**src/rtl/seq_shift_add_mult.sv**
```systemverilog
// Sequential unsigned shift-and-add multiplier: one add/shift step per clock, 2*WIDTH-bit exact product.
// Optional MULT_ZERO_BYPASS_EN: a zero operand skips the iteration and completes in one cycle.
module seq_shift_add_mult #(
  parameter int WIDTH = 8
) (
  input  logic               clk,
  input  logic               rst,
  input  logic               start,
  input  logic [WIDTH-1:0]   i1,
  input  logic [WIDTH-1:0]   i2,
  output logic               busy,
  output logic               done,
  output logic [2*WIDTH-1:0] out
);

  localparam int CW = (WIDTH > 2) ? $clog2(WIDTH) : 1;

  typedef enum logic [1:0] {
    S_IDLE,
    S_RUN,
    S_DONE
  } state_t;

  state_t             r_state;
  state_t             w_state_next;
  logic [WIDTH-1:0]   r_a;
  logic [WIDTH-1:0]   r_p_hi;
  logic [WIDTH-1:0]   r_q;
  logic [CW-1:0]      r_count;
  logic [2*WIDTH-1:0] r_out;

  logic [WIDTH-1:0]   w_addend;
  logic [WIDTH:0]     w_sum;
  logic [2*WIDTH-1:0] w_shifted;
  logic               w_last;
  logic               w_zero_op;

  // Adder operands; bit WIDTH of w_sum is the adder's carry_out and is shifted in, never dropped.
  assign w_addend  = r_q[0] ? r_a : '0;
  assign w_sum     = {1'b0, r_p_hi} + {1'b0, w_addend};
  assign w_shifted = {w_sum, r_q[WIDTH-1:1]};
  assign w_last    = (r_count == CW'(WIDTH - 1));

`ifdef MULT_ZERO_BYPASS_EN
  assign w_zero_op = (i1 == '0) || (i2 == '0);
`else
  assign w_zero_op = 1'b0;
`endif

  always_comb begin
    w_state_next = r_state;
    case (r_state)
      S_IDLE: begin
        if (start) begin
          w_state_next = w_zero_op ? S_DONE : S_RUN;
        end
      end
      S_RUN: begin
        if (w_last) begin
          w_state_next = S_DONE;
        end
      end
      S_DONE:  w_state_next = S_IDLE;
      default: w_state_next = S_IDLE;
    endcase
  end

  always_ff @(posedge clk) begin
    if (rst) begin
      r_state <= S_IDLE;
      r_a     <= '0;
      r_p_hi  <= '0;
      r_q     <= '0;
      r_count <= '0;
      r_out   <= '0;
    end else begin
      r_state <= w_state_next;
      case (r_state)
        S_IDLE: begin
          if (start) begin
            r_a     <= i1;
            r_q     <= i2;
            r_p_hi  <= '0;
            r_count <= '0;
            if (w_zero_op) begin
              r_out <= '0;
            end
          end
        end
        S_RUN: begin
          {r_p_hi, r_q} <= w_shifted;
          r_count       <= r_count + CW'(1);
          // The product is published on the same edge as the final step.
          if (w_last) begin
            r_out <= w_shifted;
          end
        end
        default: begin
        end
      endcase
    end
  end

  assign busy = (r_state != S_IDLE);
  assign done = (r_state == S_DONE);
  assign out  = r_out;

endmodule

```
**config.mk**
```make
export PLATFORM = asap7
export DESIGN_NAME = seq_shift_add_mult
export DESIGN_NICKNAME = d
export VERILOG_FILES = /design/src/rtl/seq_shift_add_mult.sv
export SDC_FILE = /design/constraint.sdc
export NUM_CORES = 1
export LEC_CHECK = 0
export ABC_AREA = 1
export BUFFER_PORTS_ARGS = -buffer_cell BUFx2_ASAP7_75t_R
export CAP_MARGIN = 20
export CORE_MARGIN = 1
export CORE_UTILIZATION = 52
export CORNER = BC
export CTS_CLUSTER_DIAMETER = 50
export CTS_CLUSTER_SIZE = 28
export DETAILED_ROUTE_END_ITERATION = 8
export GPL_TIMING_DRIVEN = 0
export PLACE_DENSITY = 0.82
export REMOVE_ABC_BUFFERS = 1
export SLEW_MARGIN = 30
export SYNTH_ARGS = -nofsm -noshare
export SYNTH_HDL_FRONTEND = slang
export SYNTH_SLANG_ARGS = --single-unit
```
**constraint.sdc**
```tcl
# times in ps, capacitances in fF
create_clock -name clk -period 230 [get_ports clk]
set_clock_uncertainty 15 [all_clocks]
set_input_delay 23 -clock clk [delete_from_list [all_inputs] [get_ports clk]]
set_output_delay 23 -clock clk [all_outputs]
set_load 5 [all_outputs]
```
==> results.cfg, run 1 <==
[yosys]
synthAdderAreaFrac_pct = 0.5714
synth_cells = 285
synth-simple-area-share_pct = 19.06
synth_area_leaders = DFFHQNx1 (37%), AOI21x1 (6.9%), INVx1 (6.5%)
synth_compound_area_share_pct = 30.16
synthesis.area_um2 = 35.72
synthXorXnorAreaFrac_pct = 3.592
synth_comb_area_leader = compound AO/OA/AOI/OAI gates
syn_area_per_cell_um2 = 0.1253
synth_ff_type = DFFHQNx1
synth_top_area_cell = DFFHQNx1
ys_seq_area_share_pct = 36.73
synthArstFlopShare_pct = 0
yosysUniqueCellTypes = 27
ys_ff_latch = 45
synth_top_area_share_pct = 36.73
synth_warnings = 1

[layout]
final_util_pct = 65.42
post_layout_nonfiller_instances = 419
nNetsFinal = 378
syn2layout_area_growth_pct = 22.57
layout-drive-gt1-share_pct = 41.78
diodes = 0

[grt]
grt_start_max_net_pins = 24
grt_overflow_total = 0
grt_first_pass_wirelength_mm = 1.003
grt_pass1_vias = 2404
grtUsageTotal_pct = 7.199

[placement]
dp.cells = 370
finalWeightedCongestion = 0.4991
port_buffers = 36
place_hpwl_um = 424.3
place_ws_ps = -65.30

[clock_network]
cts_sinks = 45
htreeDepth = 2
clk_pin_slew_ps = 37
cts_tree = built
clk_latency_ps = 44
cts-buffers-inserted = 5
cts_buffer_depth = 2
root_buffer = BUFx2

[sta]
tns_ps = 0
slew_violations = 0
relSlewSlack_pct = 70.15
setup_slack_ps = 5.170
clock.fmax_ghz = 4.448
period_share_pct = 97.75
setup_viol = 0
hold_viol_final = 0
min_period_ps = 224.8
worst_pin_slew_ps = 95.53

[pwr]
powerDensity_mw_per_mm2 = 14390
p_comb_share_pct = 16.1
p_total_mw = 0.6301
vdd_drop_max_mv = 3.950
p_sw_share_pct = 28.16
power.switching_mw = 0.1775
clkPwrFrac_pct = 33.5
p_seq_share_pct = 50.4
leakagePower_nw = 26.28
internal_power_mw = 0.4526

[floorplanning]
num_rows = 30
start_util_pct = 53.38
io_pins = 37
die_w_um = 10.29
dieArea_um2 = 105.8
core-area_um2 = 66.92
die_h_um = 10.29

[detailed_routing]
drt.antenna.violating_nets = 0
routed_via_density = 5.900
vias = 2472
wl_m2_um = 230
dr.first_iter.drc_count = 24
drcViolationCount = 0
wl_per_cell_um = 1.415
wl_m4_um = 39
first_pass_iters = 4
top_layer_used = M5
dr_wl_m3_um = 298
drt-total-wl_um = 593

[flow_run]
maxCapViolCount = 0

[worst_setup_path]
cp.required_ps = 245
cp-start-kind = flip-flop
cp-end-kind = flip-flop
path_class = reg2reg
crit_fanout = 8
critical_path_arrival_ps = 240

[worst_hold_path]
min-delay-path-class = in2reg

[status]
outcome = finished clean
-- repair_timing --
action                                  4_1_cts  5_1_grt
hold buffers                                 37        0
gates resized for setup                      10        5
endpoints found under the hold margin        21        0
pin swaps                                     0        3
endpoints found under the setup margin       27        8
setup buffers                                 2        2
-- synthesized netlist by cell type, types with 2 or more instances --
cell type and count:
AND2x2 9, AND3x1 6, AO21x1 15, AO32x1 4, AOI211x1 7, AOI21x1 21, BUFx2 7, BUFx3 3
DFFHQNx1 45, INVx1 53, INVx2 3, NAND2x1 26, NAND2x2 2, NOR2x1 20, NOR2x2 5, OA211x2 10
OA21x2 16, OAI21x1 18, XOR2x2 7
-- power groups by stage --
| stage | clock (mW) | combinational (mW) | sequential, mW |
|---|---|---|---|
| floorplan | 0 | 0.0602 | 0.330 |
| global placement | 0 | 0.0768 | 0.331 |
| detailed placement | 0 | 0.0773 | 0.331 |
| CTS | 0.213 | 0.0996 | 0.317 |
| global route | 0.221 | 0.106 | 0.319 |
| finish | 0.211 | 0.101 | 0.318 |
-- cell type report --
| class | count | area (um^2) |
|---|---|---|
| fillers | 364 | 23.14 |
| multi-input cells | 173 | 19.33 |
| flip-flops and latches | 45 | 13.15 |
| repair buffers | 77 | 5.730 |
| inverters | 56 | 2.595 |
| well taps | 60 | 1.750 |
| clock buffers | 6 | 0.8019 |
| clock inverters | 2 | 0.4228 |
-- logic make-up (layout without fill, tap and decap cells) --
| family | Yosys count | after routing |
|---|---|---|
| compound gates | 94 | 94 |
| xor+xnor | 8 | 8 |
| fa+ha+maj | 1 | 1 |
| buf+inv | 67 | 141 |
| flops | 45 | 45 |
| simple gates | 70 | 70 |
-- critical path: stages (launching register included) --
cell	delay [ps]
DFFHQNx2	47
BUFx6f	18
NOR2x2	13
INVx1	12
FAx1	19
BUFx3	21
NAND3x2	10
INVx2	7
OAI21x1	13
NOR2x2	12
OAI21x1	9
AOI21x1	10
-- through the flow --
| step | hold WS [ps] | area, um^2 |
|---|---|---|
| 6_report | 4.820 | 43.78 |
| 2_1_floorplan | 2.734 | 34.69 |
| 5_1_grt | 3.555 | 43.78 |
| 3_5_place_dp | 20.40 | 39.06 |
| 3_3_place_gp | 20.05 | 39.06 |
| 4_1_cts | 4.355 | 43.40 |
-- registers in the layout, indices dropped and copies added, names as in the netlist --
| signal | flops |
|---|---|
| r_p_hi | 8 |
| r_a | 8 |
| r_state | 2 |
| out | 16 |
| r_q | 8 |
| r_count | 3 |
-- path summary, 6_finish.rpt --
check               start   endpoint  slack (ps)  cells after the start
setup reg to reg   r_q[0]  r_p_hi[5]           5                     11
setup / recovery   r_q[0]  r_p_hi[5]           5                     11
hold / removal      i2[2]     r_q[2]           5                      5
hold reg to reg   out[13]    out[13]          21                      1
-- per-layer routing --
layer  GRT usage, %  vias up
M1                -     1060
M2            14.80     1286
M3            15.34       99
M4            1.909       27
M5            2.804        0
M6                0        0
M7                0        -
-- layout by cell type, fill, tap and decap left out --
master	n
FAx1	1
XNOR2x2	1
AO21x2	1
NOR2x2	9
DFFHQNx1	43
AOI211x1	7
AND3x2	1
BUFx3	3
AO22x1	1
NOR2x1	16
INVx1	50
OAI21x1	18
OA211x2	10
AOI21x1	21
NAND2x2	2
NAND2x1	26
DFFHQNx2	2
NAND3x2	1
OA21x2	16
OAI22x1	1
CKINVDCx5p33	1
AOI22x1	1
BUFx24	1
NOR3x1	1
INVx5	2
AND3x1	5
BUFx6f	1
XOR2x2	7
AND2x2	9
AO32x1	4
BUFx2	78
INVx3	1
AO21x1	14
INVx2	4
(Power assumes the default switching activity.)
==> inputs of run 2 (changes only) <==
--- a/config.mk
+++ b/config.mk
@@ -8,6 +8,7 @@
 export ABC_AREA = 1
 export BUFFER_PORTS_ARGS = -buffer_cell BUFx2_ASAP7_75t_R
 export CAP_MARGIN = 20
+export CORE_ASPECT_RATIO = 1.75
 export CORE_MARGIN = 1
 export CORE_UTILIZATION = 52
 export CORNER = BC
==> run 2 against run 1 <==
Against the previous run: first-iteration DRC count up 58%; critical path depth is 2 lower; cell count is 2.9% higher.
==> results.cfg, run 2 (synthesis gave the netlist of run 1 again) <==
[status]
outcome = finished clean

[worst_hold_path]
hold_end = r_a[3]
hold_depth = 4
min-delay-path-class = in2reg
min-delay-start = i1[3]

[layout]
post_layout_nonfiller_instances = 431
nNetsFinal = 370
diodes = 0
layout_common_cells = BUFx2 (64), INVx1 (50), DFFHQNx1 (43), NAND2x1 (26), AOI21x1 (21)
layout-drive-gt1-share_pct = 39.89
largest_reg_flops = 16
syn2layout_area_growth_pct = 21.02
mostFrequentLayoutCell = BUFx2

[clock_network]
root_buffer = BUFx4
cts-buffers-inserted = 5
clk_latency_ps = 43
htreeDepth = 2
clk_pin_slew_ps = 19
cts_sinks = 45
cts_buffer_depth = 2
cts_tree = built

[grt]
grt_start_max_net_pins = 24
grtUsageTotal_pct = 7.607
grt_overflow_total = 0
grt_first_pass_wirelength_mm = 1.040
grt_pass1_vias = 2473

[sta]
period_share_pct = 97.95
setup_viol = 0
relSlewSlack_pct = 70.94
slew_violations = 0
rsz0062_at_grt = true
worst_pin_slew_ps = 93.00
min_period_ps = 225.3
hold_viol_final = 0
clock.fmax_ghz = 4.439

[pwr]
p_sw_share_pct = 27.04
clkPwrFrac_pct = 28.7
power.switching_mw = 0.1568
p_seq_share_pct = 54.9
vdd_drop_max_mv = 3.778
internal_power_mw = 0.4230
leakagePower_nw = 25.59
p_total_mw = 0.5798
powerDensity_mw_per_mm2 = 13410
p_comb_share_pct = 16.4

[detailed_routing]
vias = 2474
drcViolationCount = 0
top_layer_used = M5
drt.antenna.violating_nets = 0
wl_per_cell_um = 1.418
wl_m4_um = 31
wl_m2_um = 194
routed_via_density = 5.740
dr_wl_m3_um = 363
first_pass_iters = 2
drt-total-wl_um = 611
dr.first_iter.drc_count = 38

[floorplanning]
num_rows = 40
core-area_um2 = 67.07
start_util_pct = 53.26
io_pins = 37
die_w_um = 8.265
die_h_um = 12.96
dieArea_um2 = 107.1

[worst_setup_path]
reg2reg_setup_slack_ps = 5
cp-start-kind = flip-flop
cp-end-kind = flip-flop
reg2reg_from = r_q[0]
critical_path_arrival_ps = 241
path_class = reg2reg
reg2reg_to = r_p_hi[7]
cp.required_ps = 246
crit_fanout = 5
r2r_cells = 9

[placement]
finalWeightedCongestion = 0.4986
place_hpwl_um = 463.9
port_buffers = 36
dp.cells = 390

[flow_run]
maxCapViolCount = 0
-- run 2: cell types whose count changed in the layout (fill, tap and decap cells not counted) --
| cell | change |
|---|---|
| BUFx24 | -1 |
| NOR2x1 | +2 |
| BUFx2 | -14 |
| BUFx3 | +2 |
| NOR2x2 | -2 |
| BUFx4 | +5 |
| BUFx4f | +1 |
| INVx5 | -1 |
| CKINVDCx5p33 | -1 |
| INVx2 | +1 |
-- run 2: critical path, cell delays in order (launching register included) --
cell and delay (ps):
DFFHQNx2 57, BUFx6f 23, NOR2x2 11, XOR2x2 35
NAND3x2 13, INVx2 8, OAI21x1 13, OAI21x1 14
NAND2x1 9, AOI21x1 9
-- run 2: worst max-delay path by stage --
stage / startpoint / end / depth (start not counted)
6_report: r_q[0] / r_p_hi[7] / 9
5_1_grt: r_q[0] / r_p_hi[7] / 9
4_1_cts: r_state[1] / r_q[6] / 7
3_5_place_dp: r_state[1] / r_q[6] / 7
3_3_place_gp: r_state[1] / r_q[6] / 7
2_1_floorplan: r_state[1] / r_q[6] / 7
-- run 2: area by class of cell --
cell class                 instances  area (um^2)
inverter                          56        2.581
sequential                        45        13.15
multi-input combinational        173        19.22
clock inverter                     1      0.07290
timing repair buffer              69        5.176
tap                               80        2.333
fill                             333        23.84
clock buffer                       7       0.6998
-- run 2: timing repair --
item,4_1_cts,5_1_grt
setup buffers,2,4
cloned,0,0
pin swaps,0,2
hold endpoints to repair,21,0
hold buffers,27,0
resized for setup,9,5
setup endpoints to repair,28,5
-- run 2: through the flow --
stage | hold slack [ps] | worst slack, ps | utilization [%] | area, um^2 | setup TNS [ps]
after detailed placement | 20.29 | -69.87 | 59.11 | 39.64 | -1063
after global routing | 0.4436 | -2.117 | 64.46 | 43.23 | -5.393
after CTS | 0.4667 | 1.768 | 63.72 | 42.73 | 0
final | 1.777 | 4.705 | 64.46 | 43.23 | 0
after floorplan | 2.734 | -33.44 | - | 34.69 | -346.9
after global placement | 20.18 | -67.13 | 59.11 | 39.64 | -993.7
-- run 2: routing by layer --
| layer | global-route usage (%) | up-vias |
|---|---|---|
| M2 | 12.79 | 1311 |
| M3 | 18.97 | 92 |
| M5 | 2.729 | 0 |
| M6 | 0 | 0 |
| M1 | - | 1044 |
| M4 | 1.834 | 27 |
| M7 | 0 | - |
-- run 2: power groups by stage --
stage | Combinational (mW) | Sequential, mW | Clock [mW]
after floorplan | 0.0602 | 0.330 | 0
after global placement | 0.0771 | 0.331 | 0
after detailed placement | 0.0776 | 0.331 | 0
after CTS | 0.0928 | 0.318 | 0.170
after global routing | 0.0994 | 0.319 | 0.176
final | 0.0951 | 0.318 | 0.166
